[src/rtl/vctr_op_pkg.sv]
// Shared types and the element-wise operation for vctr_fifo_op.
// Operands are evaluated in a fixed wide word and callers truncate to their result width.
package vctr_op_pkg;

    // Wide enough for any DATA_WIDTH <= 31 and OUT_WIDTH <= 64.
    localparam int unsigned OP_WIDTH_MAX = 64;

    typedef logic [OP_WIDTH_MAX-1:0] op_word_t;

    typedef enum logic [1:0] {
        OP_ADD      = 2'd0,
        OP_SUB      = 2'd1,
        OP_ABS_DIFF = 2'd2,
        OP_SQ_DIFF  = 2'd3
    } op_t;

    typedef enum logic [2:0] {
        StIdle,
        StLoadA,
        StLoadB,
        StCompute,
        StDrain
    } state_t;

    // a and b arrive zero-extended, so the wide difference is already sign-extended and
    // truncating the return value to OUT_WIDTH yields the exact result for every op.
    function automatic op_word_t vctr_op_apply(input op_word_t a, input op_word_t b,
                                               input op_t op);
        op_word_t diff;
        op_word_t mag;
        op_word_t res;
        diff = a - b;
        mag  = diff[OP_WIDTH_MAX-1] ? (~diff + 1'b1) : diff;
        case (op)
            OP_ADD:      res = a + b;
            OP_SUB:      res = diff;
            OP_ABS_DIFF: res = mag;
            OP_SQ_DIFF:  res = mag * mag;
            default:     res = '0;
        endcase
        return res;
    endfunction

endpackage

[src/rtl/vctr_fifo_op_fifo.sv]
// Synchronous FIFO with registered occupancy count; full/empty are derived by the user.
// Push when full and pop when empty are ignored.
module vctr_fifo_op_fifo #(
    parameter int unsigned DATA_WIDTH = 16,
    parameter int unsigned FIFO_DEPTH = 8
) (
    input  logic                              clk,
    input  logic                              rst,
    input  logic                              push_i,
    input  logic [DATA_WIDTH-1:0]             wdata_i,
    input  logic                              pop_i,
    output logic [DATA_WIDTH-1:0]             rdata_o,
    output logic [$clog2(FIFO_DEPTH+1)-1:0]   count_o
);

    localparam int unsigned PtrW = (FIFO_DEPTH > 1) ? $clog2(FIFO_DEPTH) : 1;
    localparam int unsigned CntW = $clog2(FIFO_DEPTH + 1);
    localparam logic [PtrW-1:0] LastPtr = PtrW'(FIFO_DEPTH - 1);
    localparam logic [CntW-1:0] FullCnt = CntW'(FIFO_DEPTH);

    logic [DATA_WIDTH-1:0] mem_q [FIFO_DEPTH];
    logic [PtrW-1:0]       wr_ptr_q, wr_ptr_d;
    logic [PtrW-1:0]       rd_ptr_q, rd_ptr_d;
    logic [CntW-1:0]       count_q, count_d;
    logic                  push_en, pop_en;

    assign push_en = push_i && (count_q != FullCnt);
    assign pop_en  = pop_i && (count_q != '0);

    always_comb begin
        wr_ptr_d = wr_ptr_q;
        rd_ptr_d = rd_ptr_q;
        count_d  = count_q;
        if (push_en) begin
            wr_ptr_d = (wr_ptr_q == LastPtr) ? '0 : wr_ptr_q + 1'b1;
        end
        if (pop_en) begin
            rd_ptr_d = (rd_ptr_q == LastPtr) ? '0 : rd_ptr_q + 1'b1;
        end
        case ({push_en, pop_en})
            2'b10:   count_d = count_q + 1'b1;
            2'b01:   count_d = count_q - 1'b1;
            default: count_d = count_q;
        endcase
    end

    always_ff @(posedge clk or posedge rst) begin
        if (rst) begin
            wr_ptr_q <= '0;
            rd_ptr_q <= '0;
            count_q  <= '0;
        end else begin
            wr_ptr_q <= wr_ptr_d;
            rd_ptr_q <= rd_ptr_d;
            count_q  <= count_d;
        end
    end

    // Storage needs no reset; the count gates every read.
    always_ff @(posedge clk) begin
        if (push_en) begin
            mem_q[wr_ptr_q] <= wdata_i;
        end
    end

    assign rdata_o = mem_q[rd_ptr_q];
    assign count_o = count_q;

endmodule

[src/rtl/vctr_fifo_op.sv]
// Two-operand vector FIFO engine: load A then B, apply the latched op element-wise, drain results.
// Optional running-sum output acc_out is enabled by defining VCTR_FIFO_OP_ACC_EN.
module vctr_fifo_op
    import vctr_op_pkg::*;
#(
    parameter int unsigned DATA_WIDTH    = 16,
    parameter int unsigned VECTOR_LENGTH = 8,
    parameter int unsigned OUT_WIDTH     = 2 * DATA_WIDTH
) (
    input  logic                  clk,
    input  logic                  rst,
    input  logic                  start,
    input  logic [1:0]            mode,
    input  logic                  data_in_valid,
    output logic                  data_in_ready,
    input  logic [DATA_WIDTH-1:0] data_in,
    output logic                  data_out_valid,
    input  logic                  data_out_ready,
    output logic [OUT_WIDTH-1:0]  data_out,
    output logic                  idle,
    output logic                  busy,
    output logic                  done
`ifdef VCTR_FIFO_OP_ACC_EN
    ,
    output logic [OUT_WIDTH+$clog2(VECTOR_LENGTH):0] acc_out
`endif
);

    localparam int unsigned CntW = $clog2(VECTOR_LENGTH + 1);
    localparam logic [CntW-1:0] FullCnt = CntW'(VECTOR_LENGTH);
    localparam logic [CntW-1:0] OneCnt  = CntW'(1);

    state_t                state_q, state_d;
    op_t                   mode_q;
    logic                  idle_q, busy_q, done_q;

    logic [CntW-1:0]       a_cnt, b_cnt, o_cnt;
    logic [DATA_WIDTH-1:0] a_rdata, b_rdata;
    logic [OUT_WIDTH-1:0]  o_rdata;
    logic                  a_full, a_empty, b_full, b_empty, o_empty;
    logic                  a_push, b_push, pop_ab, o_pop;
    logic                  start_acc, drain_last, pipe_empty;

    logic                  s1_v_q, s2_v_q;
    logic [DATA_WIDTH-1:0] s1_a_q, s1_b_q;
    logic [OUT_WIDTH-1:0]  s1_res, s2_res_q;

    assign a_full  = (a_cnt == FullCnt);
    assign a_empty = (a_cnt == '0);
    assign b_full  = (b_cnt == FullCnt);
    assign b_empty = (b_cnt == '0);
    assign o_empty = (o_cnt == '0);

    assign data_in_ready = ((state_q == StLoadA) && !a_full) ||
                           ((state_q == StLoadB) && !b_full);
    assign a_push = data_in_valid && data_in_ready && (state_q == StLoadA);
    assign b_push = data_in_valid && data_in_ready && (state_q == StLoadB);

    assign pop_ab     = (state_q == StCompute) && !a_empty && !b_empty;
    assign pipe_empty = a_empty && b_empty && !s1_v_q && !s2_v_q;

    assign data_out_valid = !o_empty && (state_q == StDrain);
    assign o_pop          = data_out_valid && data_out_ready;
    assign data_out       = data_out_valid ? o_rdata : '0;

    assign start_acc  = (state_q == StIdle) && start;
    // Leave DRAIN on the handshake that empties the output FIFO.
    assign drain_last = o_pop && (o_cnt == OneCnt);

    always_comb begin
        state_d = state_q;
        case (state_q)
            StIdle:    if (start)                   state_d = StLoadA;
            StLoadA:   if (a_full)                  state_d = StLoadB;
            StLoadB:   if (b_full)                  state_d = StCompute;
            StCompute: if (pipe_empty)              state_d = StDrain;
            StDrain:   if (o_empty || drain_last)   state_d = StIdle;
            default:                                state_d = StIdle;
        endcase
    end

    always_ff @(posedge clk or posedge rst) begin
        if (rst) begin
            state_q <= StIdle;
            mode_q  <= OP_ADD;
            idle_q  <= 1'b1;
            busy_q  <= 1'b0;
            done_q  <= 1'b0;
        end else begin
            state_q <= state_d;
            idle_q  <= (state_d == StIdle);
            busy_q  <= (state_d == StLoadA) || (state_d == StLoadB) || (state_d == StCompute);
            done_q  <= (state_d == StDrain);
            if (start_acc) begin
                mode_q <= op_t'(mode);
            end
        end
    end

    assign idle = idle_q;
    assign busy = busy_q;
    assign done = done_q;

    assign s1_res = OUT_WIDTH'(vctr_op_apply(op_word_t'(s1_a_q), op_word_t'(s1_b_q), mode_q));

    always_ff @(posedge clk or posedge rst) begin
        if (rst) begin
            s1_v_q   <= 1'b0;
            s2_v_q   <= 1'b0;
            s1_a_q   <= '0;
            s1_b_q   <= '0;
            s2_res_q <= '0;
        end else begin
            s1_v_q <= pop_ab;
            s2_v_q <= s1_v_q;
            if (pop_ab) begin
                s1_a_q <= a_rdata;
                s1_b_q <= b_rdata;
            end
            if (s1_v_q) begin
                s2_res_q <= s1_res;
            end
        end
    end

    vctr_fifo_op_fifo #(
        .DATA_WIDTH (DATA_WIDTH),
        .FIFO_DEPTH (VECTOR_LENGTH)
    ) u_fifo_a (
        .clk     (clk),
        .rst     (rst),
        .push_i  (a_push),
        .wdata_i (data_in),
        .pop_i   (pop_ab),
        .rdata_o (a_rdata),
        .count_o (a_cnt)
    );

    vctr_fifo_op_fifo #(
        .DATA_WIDTH (DATA_WIDTH),
        .FIFO_DEPTH (VECTOR_LENGTH)
    ) u_fifo_b (
        .clk     (clk),
        .rst     (rst),
        .push_i  (b_push),
        .wdata_i (data_in),
        .pop_i   (pop_ab),
        .rdata_o (b_rdata),
        .count_o (b_cnt)
    );

    vctr_fifo_op_fifo #(
        .DATA_WIDTH (OUT_WIDTH),
        .FIFO_DEPTH (VECTOR_LENGTH)
    ) u_fifo_out (
        .clk     (clk),
        .rst     (rst),
        .push_i  (s2_v_q),
        .wdata_i (s2_res_q),
        .pop_i   (o_pop),
        .rdata_o (o_rdata),
        .count_o (o_cnt)
    );

`ifdef VCTR_FIFO_OP_ACC_EN
    localparam int unsigned AccW = OUT_WIDTH + $clog2(VECTOR_LENGTH) + 1;

    logic [AccW-1:0] acc_q, acc_add;

    // SUB results are two's complement and must keep their sign in the wider sum.
    assign acc_add = (mode_q == OP_SUB) ? AccW'($signed(s2_res_q)) : AccW'(s2_res_q);

    always_ff @(posedge clk or posedge rst) begin
        if (rst) begin
            acc_q <= '0;
        end else if (start_acc) begin
            acc_q <= '0;
        end else if (s2_v_q) begin
            acc_q <= acc_q + acc_add;
        end
    end

    assign acc_out = acc_q;
`endif

endmodule
[config.mk]
export PLATFORM = asap7
export DESIGN_NAME = vctr_fifo_op
export DESIGN_NICKNAME = d
export VERILOG_FILES = /design/src/rtl/vctr_op_pkg.sv /design/src/rtl/vctr_fifo_op_fifo.sv /design/src/rtl/vctr_fifo_op.sv
export SDC_FILE = /design/constraint.sdc
export NUM_CORES = 1
export LEC_CHECK = 0
export BUFFER_PORTS_ARGS = -buffer_cell BUFx2_ASAP7_75t_R
export CAP_MARGIN = 20
export CORE_MARGIN = 1
export CORE_UTILIZATION = 28
export CORNER = WC
export DETAILED_ROUTE_END_ITERATION = 6
export SETUP_SLACK_MARGIN = 20.0
export SYNTH_ARGS = -nofsm -noshare
export SYNTH_HDL_FRONTEND = slang
export SYNTH_SLANG_ARGS = --single-unit
[constraint.sdc]
# times in ps, capacitances in fF
create_clock -name clk -period 5210 [get_ports clk]
set_input_delay 0 -clock clk [delete_from_list [all_inputs] [get_ports clk]]
set_output_delay 0 -clock clk [all_outputs]
set_load 0.5 [all_outputs]
[asap7_excerpts/config.mk]
# From asap7/config.mk (excerpt)
# A value set with ?= is a default, which the design's own settings replace.
export DONT_USE_CELLS          = *x1p*_ASAP7* *xp*_ASAP7*
export DONT_USE_CELLS          += SDF* ICG*
export IO_PLACER_H             ?= M4
export IO_PLACER_V             ?= M5
export MIN_ROUTING_LAYER       ?= M2
export MIN_CLK_ROUTING_LAYER   ?= M4
export MAX_ROUTING_LAYER       ?= M7
[asap7_excerpts/tech.lef]
# From asap7/lef/asap7_tech_1x_201209.lef (excerpt)
LAYER M2
  TYPE ROUTING ;
  DIRECTION HORIZONTAL ;
  WIDTH 0.018 ;
  PITCH 0.045 0.036 ;
END M2
LAYER M3
  TYPE ROUTING ;
  DIRECTION VERTICAL ;
  PITCH 0.036 ;
  WIDTH 0.018 ;
END M3
LAYER M4
  TYPE ROUTING ;
  DIRECTION HORIZONTAL ;
  PITCH 0.048 ;
  WIDTH 0.024 ;
END M4
LAYER M5
  TYPE ROUTING ;
  DIRECTION VERTICAL ;
  PITCH 0.048 ;
  WIDTH 0.024 ;
END M5
LAYER M6
  TYPE ROUTING ;
  DIRECTION HORIZONTAL ;
  PITCH 0.064 ;
  WIDTH 0.032 ;
END M6
LAYER M7
  TYPE ROUTING ;
  DIRECTION VERTICAL ;
  PITCH 0.064 ;
  WIDTH 0.032 ;
  TYPE ROUTING ;
  DIRECTION VERTICAL ;
END M7
# From asap7/lef/asap7sc7p5t_28_R_1x_220121a.lef (excerpt)
SITE asap7sc7p5t
  CLASS CORE ;
  SIZE 0.054 BY 0.270 ;
END asap7sc7p5t
[asap7_excerpts/setRC.tcl]
# From asap7/setRC.tcl (excerpt)
# Resistance in kohm and capacitance in fF, per um of wire. Final timing uses extracted values instead.
set_layer_rc -layer M2 -resistance 4.62311E-02 -capacitance 1.84542E-01
set_layer_rc -layer M3 -resistance 3.63251E-02 -capacitance 1.53955E-01
set_layer_rc -layer M4 -resistance 2.03083E-02 -capacitance 1.89434E-01
set_layer_rc -layer M5 -resistance 1.93005E-02 -capacitance 1.71593E-01
set_layer_rc -layer M6 -resistance 1.18619E-02 -capacitance 1.76146E-01
set_layer_rc -layer M7 -resistance 1.25311E-02 -capacitance 1.47030E-01
set_wire_rc -signal -resistance 3.23151E-02 -capacitance 1.73323E-01
set_wire_rc -clock -resistance 5.13971E-02 -capacitance 1.44549E-01
[asap7_excerpts/cells.lib]
/* An excerpt, not the whole library; the values are those that the flow read. It holds, for a
   selection of cell families, the type with the most total area after synthesis of the first run.
   It also covers part of the worst setup path after synthesis of the first run. Delay tables are
   given for some arcs of that path, cut to the rows and columns near its slews and loads. Of an
   arc's conditions, only those that set its delay on the path are kept. The other tables are
   samples, cut to their first index points. All files have the units and conditions of the first.
   Everything else is left out. */
/* asap7/lib/NLDM/asap7sc7p5t_AO_RVT_SS_nldm_211120.lib.gz */
library (asap7sc7p5t_AO_RVT_SS_nldm_211120) {
  delay_model : table_lookup;
  capacitive_load_unit (1,ff);
  leakage_power_unit : "1pW";
  time_unit : "1ps";
  voltage_unit : "1V";
  nom_temperature : 100;
  nom_voltage : 0.63;
  operating_conditions (PVT_0P63V_100C) {
    process : 1;
    temperature : 100;
    voltage : 0.63;
  }
  lu_table_template (delay_template_7x7_x1) {
    variable_1 : input_net_transition;
    variable_2 : total_output_net_capacitance;
  }
  cell (AO32x1_ASAP7_75t_R) {
    area : 0.11664;
    pin (Y) {
      direction : output;
      function : "(A1 * A2 * A3) + (B1 * B2)";
      timing () {
        related_pin : "A3";
        timing_sense : positive_unate;
        timing_type : combinational;
        when : "(A1 * A2 * B1 * !B2)";
        cell_fall (delay_template_7x7_x1) {
          index_1 ("20, 40");
          index_2 ("0.72, 1.44");
          values ( \
            "48.4796, 53.771", \
            "53.504, 58.8017" \
          );
        }
      }
    }
    pin (A1) {
      direction : input;
      capacitance : 0.466978;
      rise_capacitance : 0.464106;
      fall_capacitance : 0.466978;
    }
    pin (A2) {
      direction : input;
      capacitance : 0.382854;
      rise_capacitance : 0.382854;
      fall_capacitance : 0.380172;
    }
    pin (A3) {
      direction : input;
      capacitance : 0.431154;
      rise_capacitance : 0.431154;
      fall_capacitance : 0.427334;
    }
    pin (B1) {
      direction : input;
      capacitance : 0.415392;
      rise_capacitance : 0.415392;
      fall_capacitance : 0.415157;
    }
    pin (B2) {
      direction : input;
      capacitance : 0.373094;
      rise_capacitance : 0.373094;
      fall_capacitance : 0.368904;
    }
  }
}
/* asap7/lib/NLDM/asap7sc7p5t_INVBUF_RVT_SS_nldm_220122.lib.gz */
library (asap7sc7p5t_INVBUF_RVT_SS_nldm_211120) {
  lu_table_template (delay_template_7x7_x1) {
    variable_1 : input_net_transition;
    variable_2 : total_output_net_capacitance;
  }
  cell (INVx1_ASAP7_75t_R) {
    area : 0.04374;
    pin (Y) {
      direction : output;
      function : "!A";
      timing () {
        related_pin : "A";
        timing_sense : negative_unate;
        timing_type : combinational;
        cell_rise (delay_template_7x7_x1) {
          index_1 ("40, 80");
          index_2 ("2.88, 5.76, 11.52");
          values ( \
            "36.9058, 55.3468, 92.0173", \
            "49.924, 70.5385, 107.323" \
          );
        }
      }
    }
    pin (A) {
      direction : input;
      capacitance : 0.578766;
      rise_capacitance : 0.578766;
      fall_capacitance : 0.578112;
    }
  }
}
/* asap7/lib/NLDM/asap7sc7p5t_OA_RVT_SS_nldm_211120.lib.gz */
library (asap7sc7p5t_OA_RVT_SS_nldm_211120) {
  lu_table_template (delay_template_7x7_x1) {
    variable_1 : input_net_transition;
    variable_2 : total_output_net_capacitance;
  }
  cell (OA211x2_ASAP7_75t_R) {
    area : 0.11664;
    leakage_power () {
      value : 2244.72;
    }
    pin (Y) {
      direction : output;
      function : "(A1 * B * C) + (A2 * B * C)";
    }
    pin (A1) {
      direction : input;
      capacitance : 0.452518;
      rise_capacitance : 0.450054;
      fall_capacitance : 0.452518;
    }
    pin (A2) {
      direction : input;
      capacitance : 0.481403;
      rise_capacitance : 0.481403;
      fall_capacitance : 0.480953;
    }
    pin (B) {
      direction : input;
      capacitance : 0.364942;
      rise_capacitance : 0.364942;
      fall_capacitance : 0.359935;
    }
    pin (C) {
      direction : input;
      capacitance : 0.375156;
      rise_capacitance : 0.375156;
      fall_capacitance : 0.368269;
    }
  }
  cell (OA222x2_ASAP7_75t_R) {
    area : 0.17496;
    pin (Y) {
      direction : output;
      function : "(A1 * B1 * C1) + (A1 * B1 * C2) + (A1 * B2 * C1) + (A1 * B2 * C2) + (A2 * B1 * C1) + (A2 * B1 * C2) + (A2 * B2 * C1) + (A2 * B2 * C2)";
      timing () {
        related_pin : "C2";
        timing_sense : positive_unate;
        timing_type : combinational;
        when : "(!A1 * A2 * !B1 * B2 * !C1)";
        cell_fall (delay_template_7x7_x1) {
          index_1 ("10, 20");
          index_2 ("1.44, 2.88");
          values ( \
            "49.7113, 55.9702", \
            "52.1304, 58.4005" \
          );
        }
      }
    }
    pin (A1) {
      direction : input;
      capacitance : 0.547698;
      rise_capacitance : 0.547172;
      fall_capacitance : 0.547698;
    }
    pin (A2) {
      direction : input;
      capacitance : 0.503609;
      rise_capacitance : 0.499956;
      fall_capacitance : 0.503609;
    }
    pin (B1) {
      direction : input;
      capacitance : 0.502966;
      rise_capacitance : 0.502966;
      fall_capacitance : 0.498366;
    }
    pin (B2) {
      direction : input;
      capacitance : 0.459645;
      rise_capacitance : 0.459645;
      fall_capacitance : 0.458975;
    }
    pin (C1) {
      direction : input;
      capacitance : 0.506426;
      rise_capacitance : 0.506426;
      fall_capacitance : 0.500855;
    }
    pin (C2) {
      direction : input;
      capacitance : 0.476348;
      rise_capacitance : 0.476348;
      fall_capacitance : 0.47481;
    }
  }
}
/* asap7/lib/NLDM/asap7sc7p5t_SEQ_RVT_SS_nldm_220123.lib */
library (asap7sc7p5t_SEQ_RVT_SS_nldm_220123) {
  lu_table_template (delay_template_7x7) {
    variable_1 : input_net_transition;
    variable_2 : total_output_net_capacitance;
  }
  power_lut_template (passive_power_template_7x1) {
    variable_1 : input_transition_time;
  }
  cell (DFFASRHQNx1_ASAP7_75t_R) {
    area : 0.37908;
    pin (QN) {
      direction : output;
      function : "IQN";
      timing () {
        related_pin : "CLK";
        timing_sense : non_unate;
        timing_type : rising_edge;
        cell_fall (delay_template_7x7) {
          index_1 ("5, 10, 20");
          index_2 ("2.88, 5.76");
          values ( \
            "103.894, 124.444", \
            "105.75, 126.286", \
            "109.433, 129.978" \
          );
        }
      }
    }
    pin (CLK) {
      direction : input;
      capacitance : 0.433982;
      rise_capacitance : 0.433982;
      fall_capacitance : 0.433396;
    }
    pin (D) {
      direction : input;
      capacitance : 0.527811;
      rise_capacitance : 0.527811;
      fall_capacitance : 0.521693;
    }
    pin (RESETN) {
      direction : input;
      capacitance : 0.704025;
      rise_capacitance : 0.704025;
      fall_capacitance : 0.701066;
    }
    pin (SETN) {
      direction : input;
      capacitance : 1.02641;
      rise_capacitance : 1.02641;
      fall_capacitance : 1.0259;
    }
    ff (IQN,IQNN) {
      clear : "!SETN";
      clocked_on : "CLK";
      next_state : "!D";
      preset : "!RESETN";
    }
  }
  cell (DFFHQNx1_ASAP7_75t_R) {
    area : 0.2916;
    leakage_power () {
      value : 3148.24;
    }
    pin (QN) {
      direction : output;
      function : "IQN";
    }
    pin (CLK) {
      direction : input;
      capacitance : 0.446638;
      rise_capacitance : 0.446567;
      fall_capacitance : 0.446638;
      internal_power () {
        when : "(!D * !QN)";
        fall_power (passive_power_template_7x1) {
          index_1 ("5, 10");
          values ( \
            "0.451302, 0.449199" \
          );
        }
      }
    }
    pin (D) {
      direction : input;
      capacitance : 0.524726;
      rise_capacitance : 0.524726;
      fall_capacitance : 0.518657;
    }
    ff (IQN,IQNN) {
      clocked_on : "CLK";
      next_state : "!D";
    }
  }
}
/* asap7/lib/NLDM/asap7sc7p5t_SIMPLE_RVT_SS_nldm_211120.lib.gz */
library (asap7sc7p5t_SIMPLE_RVT_SS_nldm_211120) {
  lu_table_template (delay_template_7x7_x1) {
    variable_1 : input_net_transition;
    variable_2 : total_output_net_capacitance;
  }
  cell (AND3x1_ASAP7_75t_R) {
    area : 0.08748;
    pin (Y) {
      direction : output;
      function : "(A * B * C)";
      timing () {
        related_pin : "A";
        timing_sense : positive_unate;
        timing_type : combinational;
        cell_fall (delay_template_7x7_x1) {
          index_1 ("10, 20");
          index_2 ("0.72, 1.44");
          values ( \
            "22.1466, 26.0418", \
            "25.5733, 29.5653" \
          );
        }
      }
    }
    pin (A) {
      direction : input;
      capacitance : 0.548668;
      rise_capacitance : 0.547046;
      fall_capacitance : 0.548668;
    }
    pin (B) {
      direction : input;
      capacitance : 0.511133;
      rise_capacitance : 0.511133;
      fall_capacitance : 0.501984;
    }
    pin (C) {
      direction : input;
      capacitance : 0.510343;
      rise_capacitance : 0.510343;
      fall_capacitance : 0.499426;
    }
  }
  cell (NAND2x1_ASAP7_75t_R) {
    area : 0.08748;
    leakage_power () {
      value : 1019.9;
    }
    pin (Y) {
      direction : output;
      function : "(!A) + (!B)";
      timing () {
        related_pin : "A";
        timing_sense : negative_unate;
        timing_type : combinational;
        cell_rise (delay_template_7x7_x1) {
          index_1 ("5, 10, 20, 40");
          index_2 ("0.72, 1.44");
          values ( \
            "15.0962, 19.883", \
            "16.7544, 21.5823", \
            "20.3222, 25.1208", \
            "27.0473, 32.5429" \
          );
        }
      }
    }
    pin (A) {
      direction : input;
      capacitance : 0.924899;
      rise_capacitance : 0.924899;
      fall_capacitance : 0.89242;
    }
    pin (B) {
      direction : input;
      capacitance : 0.924444;
      rise_capacitance : 0.924352;
      fall_capacitance : 0.924444;
    }
  }
  cell (OR2x4_ASAP7_75t_R) {
    area : 0.11664;
    pin (Y) {
      direction : output;
      function : "(A) + (B)";
      timing () {
        related_pin : "B";
        timing_sense : positive_unate;
        timing_type : combinational;
        cell_fall (delay_template_7x7_x1) {
          index_1 ("80, 160, 320");
          index_2 ("2.88, 5.76");
          values ( \
            "71.9738, 78.1753", \
            "90.3489, 96.9515", \
            "113.705, 120.566" \
          );
        }
      }
    }
    pin (A) {
      direction : input;
      capacitance : 0.47096;
      rise_capacitance : 0.46315;
      fall_capacitance : 0.47096;
    }
    pin (B) {
      direction : input;
      capacitance : 0.486329;
      rise_capacitance : 0.486329;
      fall_capacitance : 0.485646;
    }
  }
  cell (XNOR2x2_ASAP7_75t_R) {
    area : 0.16038;
    leakage_power () {
      value : 3279.96;
    }
    pin (Y) {
      direction : output;
      function : "(A * B) + (!A * !B)";
    }
    pin (A) {
      direction : input;
      capacitance : 0.902191;
      rise_capacitance : 0.901377;
      fall_capacitance : 0.902191;
    }
    pin (B) {
      direction : input;
      capacitance : 0.858791;
      rise_capacitance : 0.858791;
      fall_capacitance : 0.773648;
    }
  }
}
The excerpt's cells in the synthesized netlist of the first run
{"lib_cell": "DFFHQNx1", "n": 512, "area_um2": 149.299}
{"lib_cell": "NAND2x1", "n": 529, "area_um2": 46.277}
{"lib_cell": "DFFASRHQNx1", "n": 103, "area_um2": 39.045}
{"lib_cell": "OA211x2", "n": 281, "area_um2": 32.776}
{"lib_cell": "XNOR2x2", "n": 196, "area_um2": 31.434}
{"lib_cell": "INVx1", "n": 488, "area_um2": 21.345}
{"lib_cell": "AND3x1", "n": 114, "area_um2": 9.973}
{"lib_cell": "AO32x1", "n": 13, "area_um2": 1.516}
{"lib_cell": "OA222x2", "n": 3, "area_um2": 0.525}
{"lib_cell": "OR2x4", "n": 1, "area_um2": 0.117}
{"lib_cell": "types not in the excerpt (40)", "n": 2276, "area_um2": 237.683}
{"lib_cell": "total", "n": 4516, "area_um2": 569.991}

Cell delays on the worst setup path before layout of the first run
Ideal clock, no wire load.
{"block": "synth_path_start", "path_kind": "register -> register", "launch_clock_arrival_ps": 0.0}
{"lib_cell": "DFFASRHQNx1", "pins": "CLK->QN", "edge_in_out": "rise->fall", "input_transition_ps": 0.0, "fanout": 6, "output_load_fF": 4.39, "cell_delay_ps": 112.9, "t_out_ps": 112.9}
{"lib_cell": "INVx1", "pins": "A->Y", "edge_in_out": "fall->rise", "input_transition_ps": 74.3, "fanout": 4, "output_load_fF": 4.94, "cell_delay_ps": 62.5, "t_out_ps": 175.4}
{"lib_cell": "FAx1", "pins": "B->CON", "edge_in_out": "rise->fall", "input_transition_ps": 84.0, "fanout": 4, "output_load_fF": 2.78, "cell_delay_ps": 67.5, "t_out_ps": 242.9}
{"lib_cell": "OR2x4", "pins": "B->Y", "edge_in_out": "fall->fall", "input_transition_ps": 81.4, "fanout": 1, "output_load_fF": 0.48, "cell_delay_ps": 67.1, "t_out_ps": 310.0}
{"lib_cell": "AO221x1", "pins": "B1->Y", "edge_in_out": "fall->fall", "input_transition_ps": 19.6, "fanout": 4, "output_load_fF": 2.51, "cell_delay_ps": 56.9, "t_out_ps": 366.9}
{"lib_cell": "AO32x1", "pins": "A3->Y", "edge_in_out": "fall->fall", "input_transition_ps": 36.6, "fanout": 1, "output_load_fF": 1.12, "cell_delay_ps": 55.6, "t_out_ps": 422.5}
{"lib_cell": "BUFx6f", "pins": "A->Y", "edge_in_out": "fall->fall", "input_transition_ps": 22.5, "fanout": 5, "output_load_fF": 4.29, "cell_delay_ps": 31.3, "t_out_ps": 453.8}
{"lib_cell": "XNOR2x2", "pins": "A->Y", "edge_in_out": "fall->fall", "input_transition_ps": 14.7, "fanout": 4, "output_load_fF": 2.42, "cell_delay_ps": 47.1, "t_out_ps": 500.9}
{"lib_cell": "OR4x1", "pins": "B->Y", "edge_in_out": "fall->fall", "input_transition_ps": 23.9, "fanout": 6, "output_load_fF": 4.03, "cell_delay_ps": 80.1, "t_out_ps": 581.0}
{"lib_cell": "OR3x1", "pins": "C->Y", "edge_in_out": "fall->fall", "input_transition_ps": 55.0, "fanout": 3, "output_load_fF": 2.67, "cell_delay_ps": 65.5, "t_out_ps": 646.5}
{"lib_cell": "NOR3x1", "pins": "A->Y", "edge_in_out": "fall->rise", "input_transition_ps": 38.3, "fanout": 4, "output_load_fF": 2.48, "cell_delay_ps": 34.2, "t_out_ps": 680.8}
{"lib_cell": "OR2x2", "pins": "B->Y", "edge_in_out": "rise->rise", "input_transition_ps": 50.6, "fanout": 1, "output_load_fF": 0.90, "cell_delay_ps": 38.6, "t_out_ps": 719.4}
{"lib_cell": "[21 not listed]"}
{"lib_cell": "AO21x1", "pins": "B->Y", "edge_in_out": "fall->fall", "input_transition_ps": 16.2, "fanout": 1, "output_load_fF": 0.89, "cell_delay_ps": 35.1, "t_out_ps": 1929.1}
{"lib_cell": "NAND2x1", "pins": "A->Y", "edge_in_out": "fall->rise", "input_transition_ps": 18.5, "fanout": 2, "output_load_fF": 1.39, "cell_delay_ps": 24.2, "t_out_ps": 1953.3}
{"lib_cell": "AO21x1", "pins": "A2->Y", "edge_in_out": "rise->rise", "input_transition_ps": 31.0, "fanout": 2, "output_load_fF": 1.01, "cell_delay_ps": 34.4, "t_out_ps": 1987.7}
{"lib_cell": "AO221x1", "pins": "B1->Y", "edge_in_out": "rise->rise", "input_transition_ps": 21.6, "fanout": 2, "output_load_fF": 1.04, "cell_delay_ps": 41.2, "t_out_ps": 2028.9}
{"lib_cell": "AO21x1", "pins": "A1->Y", "edge_in_out": "rise->rise", "input_transition_ps": 25.7, "fanout": 2, "output_load_fF": 1.36, "cell_delay_ps": 34.1, "t_out_ps": 2063.0}
{"lib_cell": "AND2x2", "pins": "A->Y", "edge_in_out": "rise->rise", "input_transition_ps": 26.2, "fanout": 2, "output_load_fF": 1.88, "cell_delay_ps": 35.6, "t_out_ps": 2098.6}
{"lib_cell": "NOR2x1", "pins": "B->Y", "edge_in_out": "rise->fall", "input_transition_ps": 22.2, "fanout": 2, "output_load_fF": 1.00, "cell_delay_ps": 17.6, "t_out_ps": 2116.2}
{"lib_cell": "OR3x1", "pins": "C->Y", "edge_in_out": "fall->fall", "input_transition_ps": 42.6, "fanout": 1, "output_load_fF": 0.47, "cell_delay_ps": 48.5, "t_out_ps": 2164.6}
{"lib_cell": "OA222x2", "pins": "C2->Y", "edge_in_out": "fall->fall", "input_transition_ps": 18.5, "fanout": 1, "output_load_fF": 0.55, "cell_delay_ps": 47.9, "t_out_ps": 2212.5}
{"lib_cell": "AND3x1", "pins": "A->Y", "edge_in_out": "fall->fall", "input_transition_ps": 17.6, "fanout": 2, "output_load_fF": 1.42, "cell_delay_ps": 28.6, "t_out_ps": 2241.1}
{"lib_cell": "XNOR2x2", "pins": "A->Y", "edge_in_out": "fall->fall", "input_transition_ps": 19.1, "fanout": 1, "output_load_fF": 0.78, "cell_delay_ps": 41.8, "t_out_ps": 2282.9}
{"lib_cell": "AOI221x1", "pins": "B2->Y", "edge_in_out": "fall->rise", "input_transition_ps": 15.6, "fanout": 1, "output_load_fF": 0.53, "cell_delay_ps": 20.7, "t_out_ps": 2303.6}
{"block": "synth_path_end", "arrival_ps": 2303.6, "required_ps": 5169.8, "path_slack_ps": 2866.2}

==> results.yml, run 1 <==
cts:
  path_clk_slew_ps: 22
  cts_inserted_buffers: 35
  cts.sinks: 615
  cts_tree: "done"
  cts_max_level: 2
  post-cts-setup-buffers: 0
  clockRootBuffer: "BUFx16f"
  clk_latency_ps: 121
  clock_path_buffers: 3
synth:
  synth_common_cells: "NAND2x1, DFFHQNx1, INVx1"
  ys_seq_area_frac: 0.330
  synthFlopType: "DFFHQNx1"
  syn_area_um2: 570
  synthDominantAreaCellType: "DFFHQNx1"
  netlist-cell-type-count: 50
  netlist_instances: 4516
  post-synth-top-count-cell: "NAND2x1"
  synthArstFlopShare: 0.167
  synth.avg_cell_area_um2: 0.126
  synth_seq_cells: 615
  synth_top_area_frac: 0.262
  yosysWarnings: 1
  synthTopCellsByArea: "DFFHQNx1, NAND2x1, DFFASRHQNx1, OA211x2, OA21x2"
floorplanning:
  floorplan.initialDensity: 0.282
  core-area_um2: 2020
  die-area_um2: 2220
  pin_count: 60
  dieWidth_um: 47.1
  core.rowCount: 166
  fp.dieH_um: 47.1
place:
  placed_area_um2: 571
  dp_hpwl_mm: 8.07
  gp_congestion: 0.570
  io_buffers: 59
timing:
  skew_ps: 12.5
  fin_crit_ps: 2472
  hold_viol: 0
  rsz0062_at_grt: "false"
  finalCritPeriodShare: 0.474
  max_freq_ghz: 0.405
  relSlewSlack: 0.0631
  maxSlewViolCount: 0
  setup_viol: 0
  tns_ps: 0
  worstMarginPinSlew_ps: 300
run_status:
  status: "completed"
global_routing:
  grt_pass1_wl_mm: 18.5
  overflow: 0
  grt_pass1_vias: 33200
  grt_start_max_net_pins: 101
  grt.total_usage: 0.0639
detailed_routing:
  wl_mm: 12.1
  ant_nets: 0
  via_count: 37600
  drt-pass1-iter-count: 5
  vias_per_cell: 7.60
  drt_iter0_markers: 903
  wire_per_inst_um: 2.44
  drc: 0
critical_path:
  worstPathMaxFanout: 27
  reg2reg_depth: 40
  required_ps: 5286
  arrival_ps: 2548
  cp-start-kind: "flip-flop"
  r2r-start: "s1_b_q[1]"
  critPathLaunch: "s1_b_q[1]"
  critPathSlowestCell: "FAx1"
  r2r_setup_slack_ps: 2738
  path_common_cell: "FAx1"
  cp_slowest_stage_delay_ps: 175
  worst_setup_path_end_kind: "flip-flop"
  crit_type: "reg -> reg"
  reg2reg_to: "s2_res_q[30]"
  crit_end: "s2_res_q[30]"
layout:
  multi_input_area_um2: 335
  seqCellArea_um2: 188
  areaGrowthSynthToFinish_pct: 4.35
  fillers: 8987
  stdcell_area_um2: 595
  antenna_cells: 0
  drive_gt1_frac: 0.351
  final_nets: 4656
flow_run:
  cap_violations: 0
hold_path:
  hp-class: "in -> reg"
-- worst min path at each step --
| stage | from | to | cells after the start |
|---|---|---|---|
| floorplan | data_in[12] | u_fifo_a.mem_q[1][12] | 1 |
| global placement | rst | busy | 2 |
| detailed placement | rst | busy | 2 |
| CTS | data_in[0] | u_fifo_a.mem_q[6][0] | 4 |
| global route | data_in[10] | u_fifo_b.mem_q[5][10] | 4 |
| finish | data_in[10] | u_fifo_b.mem_q[3][10] | 4 |
-- per-layer routing --
| metal | part of all wire | wire length, µm | global-route usage |
|---|---|---|---|
| M2 | 0.44 | 5290 | 0.163 |
| M3 | 0.48 | 5850 | 0.130 |
| M4 | 0.064 | 771 | 0.00946 |
| M5 | 0.013 | 161 | 0.00694 |
| M6 | 0.000083 | 1 | 0 |
| M7 | 0 | 0 | 0 |
-- state kept, by name, summed over array words and instances, names as in the netlist, 3 cells and up --
| register | cells |
|---|---|
| u_fifo_out.count_o | 4 |
| u_fifo_b.rd_ptr_q | 3 |
| u_fifo_out.rd_ptr_q | 3 |
| s1_a_q | 16 |
| u_fifo_a.mem_q | 128 |
| u_fifo_out.wr_ptr_q | 3 |
| u_fifo_b.mem_q | 128 |
| u_fifo_a.rd_ptr_q | 3 |
| u_fifo_a.wr_ptr_q | 3 |
| u_fifo_b.wr_ptr_q | 3 |
| s1_b_q | 16 |
| u_fifo_a.count_o | 4 |
| u_fifo_b.count_o | 4 |
| s2_res_q | 32 |
| u_fifo_out.mem_q | 256 |
-- cell families (layout without fill, tap and decap cells) --
group                      Yosys count  in the layout  synth area share
other                                1            103         0.0000767
AOI/OAI and AO/OA                 1188           1188             0.229
adders and majority gates          189            189            0.0598
and+or+nand+nor                   1414           1414             0.220
DFF                                615            615             0.330
buffers and inverters              828            743            0.0816
xor gates and xnor gates           281            281            0.0792
-- final cells by class --
type	count	share of cell area
multi-input cells	3072	0.563
flip-flops and latches	615	0.317
inverters	488	0.0361
clock buffers	55	0.0298
repair buffers	191	0.0242
well taps	416	0.0204
tie cells	103	0.00757
clock inverters	9	0.00186
-- per-stage QoR --
stage / setup WS [ps] / hold WS, ps / cells / utilization
2_1_floorplan: 2866 / 12.7 / 4618 / -
3_3_place_gp: 2772 / 40.6 / 4811 / 0.282
3_5_place_dp: 2743 / 41.4 / 4811 / 0.282
4_1_cts: 2736 / 0.100 / 4949 / 0.294
5_1_grt: 2637 / 9.06 / 4949 / 0.294
6_report: 2738 / 12.3 / 4949 / 0.294
-- critical path, delay by kind of cell (launching register included) --
family	cells	cell delay (ps)
compound gates	10	436
xor+xnor	7	458
fa+ha+maj	9	718
buf+inv	3	122
flops	1	119
simple gates	11	563
-- cell usage in the layout (no fill, tap or decap), types with 6 or more instances in the layout --
master and n:
OR3x1 147, OR2x2 31, XNOR2x2 196, TIEHIx1 103
INVx1 482, NOR2x1 205, AO32x1 13, AOI21x1 154
OA211x2 281, BUFx2 183, DFFHQNx1 512, AND3x1 114
AND2x2 330, DFFASRHQNx1 103, AO221x1 25, NAND3x1 6
BUFx3 10, INVx3 6, AND4x1 20, AO31x2 8
MAJx2 62, AO21x1 282, XOR2x2 81, OA22x2 7
FAx1 127, AOI211x1 7, OAI21x1 54, AOI221x1 11
AOI22x1 8, OR4x1 15, NAND2x1 529, AO22x1 8
OA21x2 310, BUFx24 32
-- what timing repair did --
item                                   4_1_cts  5_1_grt
setup endpoints to repair                    0        0
hold buffers                                74        0
endpoints found under the hold margin      306        0
Power of run 1 is left out: the tool's default activity adds up to more than one toggle a clock period on the data nets, which glitch-free logic cannot reach.
==> inputs of run 2 (changes only) <==
- clock period: 5210 -> 1990 ps (I/O delays scaled with it)
==> results.yml, run 2 (same netlist as run 1, synthesis figures left out) <==
detailed_routing:
  via_count: 38800
  drt-pass1-iter-count: 4
  wl_mm: 12.3
  ant_nets: 0
  vias_per_cell: 7.38
  drt_iter0_markers: 865
  drc: 0
  wire_per_inst_um: 2.34
place:
  io_buffers: 59
  placed_area_um2: 591
  dp.cells: 5088
  dp_hpwl_mm: 8.48
  gp_congestion: 0.562
global_routing:
  grt_pass1_wl_mm: 19.0
  overflow: 0
  grt_start_max_net_pins: 76
  grt.total_usage: 0.0656
  grt_pass1_vias: 34900
critical_path:
  worstPathMaxFanout: 3
  cp_slowest_stage_delay_ps: 95
  critPathSlowestCell: "FAx1"
  path_common_cell: "FAx1"
  worst_setup_path_end_kind: "flip-flop"
  arrival_ps: 2141
  required_ps: 2067
  crit_type: "reg -> reg"
  cp-start-kind: "flip-flop"
cts:
  cts_tree: "done"
  path_clk_slew_ps: 21
  clock_path_buffers: 3
  cts_max_level: 2
  cts.sinks: 615
  clockRootBuffer: "BUFx16f"
  cts_inserted_buffers: 36
  clk_latency_ps: 123
layout:
  multi_input_area_um2: 336
  drive_gt1_frac: 0.395
  final_nets: 4968
  regMostFlops: "u_fifo_out.mem_q"
  reg_top3: "u_fifo_out.mem_q x256, u_fifo_a.mem_q x128, u_fifo_b.mem_q x128"
  areaGrowthSynthToFinish_pct: 8.91
  largest_reg_flops: 256
  final_common_cell: "NAND2x1"
  seqCellArea_um2: 188
  stdcell_area_um2: 621
  layout_common_cells: "NAND2x1, DFFHQNx1, INVx1"
  antenna_cells: 0
  fillers: 9015
  finalNonFillerCells: 5261
floorplanning:
  pin_count: 60
  core-area_um2: 2020
  dieWidth_um: 47.1
  die-area_um2: 2220
  fp.dieH_um: 47.1
  core.rowCount: 166
  floorplan.initialDensity: 0.282
run_status:
  violations: "negative setup slack"
  status: "complete, but fails checks"
timing:
  worstMarginPinSlew_ps: 277
  tns_ps: -152
  max_freq_ghz: 0.484
  skew_ps: 15.0
  relSlewSlack: 0.133
  setup_viol: 3
  finalCritPeriodShare: 1.04
  fin_crit_ps: 2064
  hold_viol: 0
  rsz0062_at_grt: "true"
  setup_ws_ps: -74.4
  maxSlewViolCount: 0
flow_run:
  cap_violations: 0
hold_path:
  hp-class: "in -> reg"
==> run 2: cell count changes in the layout (fill, tap and decap cells not counted), moves of 3 or more <==
cell	delta
AND2x2	-6
AND2x4	+6
BUFx2	+252
BUFx3	+41
BUFx4f	+6
BUFx6f	+8
INVx1	-6
INVx2	+4
NAND2x1	-3
NAND2x2	+3
==> run 2: path summary, 6_finish.rpt <==
check / endpoint / from / slack, ps / depth (start not counted)
hold reg to reg: u_fifo_out.mem_q[3][7] / u_fifo_out.mem_q[3][7] / 78 / 1
hold / removal: u_fifo_b.mem_q[5][6] / data_in[6] / 12 / 4
setup reg to reg: s2_res_q[30] / s1_b_q[0] / -74 / 41
setup / recovery: s2_res_q[30] / s1_b_q[0] / -74 / 41
max in group asynchronous: s1_a_q[13] / rst / 1856 / 7
min in group asynchronous: busy / rst / 26 / 7
==> run 2: repair_timing <==
action | CTS | global route
setup buffers | 16 | 18
hold buffers | 75 | 0
pin swaps | 36 | 46
setup endpoints to repair | 7 | 18
hold endpoints to repair | 311 | 0
==> run 2: area by class of cell <==
| class | count | share of cell area |
|---|---|---|
| clock buffer | 56 | 0.0298 |
| clock inverter | 9 | 0.00258 |
| inverter | 488 | 0.0348 |
| multi-input combinational | 3072 | 0.541 |
| sequential | 615 | 0.303 |
| tap | 416 | 0.0195 |
| tie | 103 | 0.00726 |
| timing repair buffer | 502 | 0.0620 |
==> run 2: worst max-delay path: cells and delay by family (launching register included) <==
| kind | cells | cell delay (ps) |
|---|---|---|
| flops | 1 | 86 |
| buf+inv | 3 | 79 |
| simple gates | 12 | 493 |
| compound gates | 10 | 385 |
| fa+ha+maj | 9 | 599 |
| xor+xnor | 7 | 379 |
==> run 2: through the flow <==
step,hold WS [ps],setup WS [ps],util
after CTS,1.27,-80.1,0.306
final,11.5,-74.4,0.307
after floorplan,12.7,-280,-
after global placement,43.1,-107,0.293
after global routing,6.42,-157,0.307
after detailed placement,42.4,-121,0.293
==> run 2: per-layer routing <==
metal	GRT usage	vias to the layer above	routed length [µm]
M1	-	15100	-
M2	0.164	22100	5270
M3	0.137	1585	6110
M4	0.00997	114	820
M5	0.00577	2	128
M6	0	0	0
M7	0	-	0
Power of run 2 is left out for the same reason.
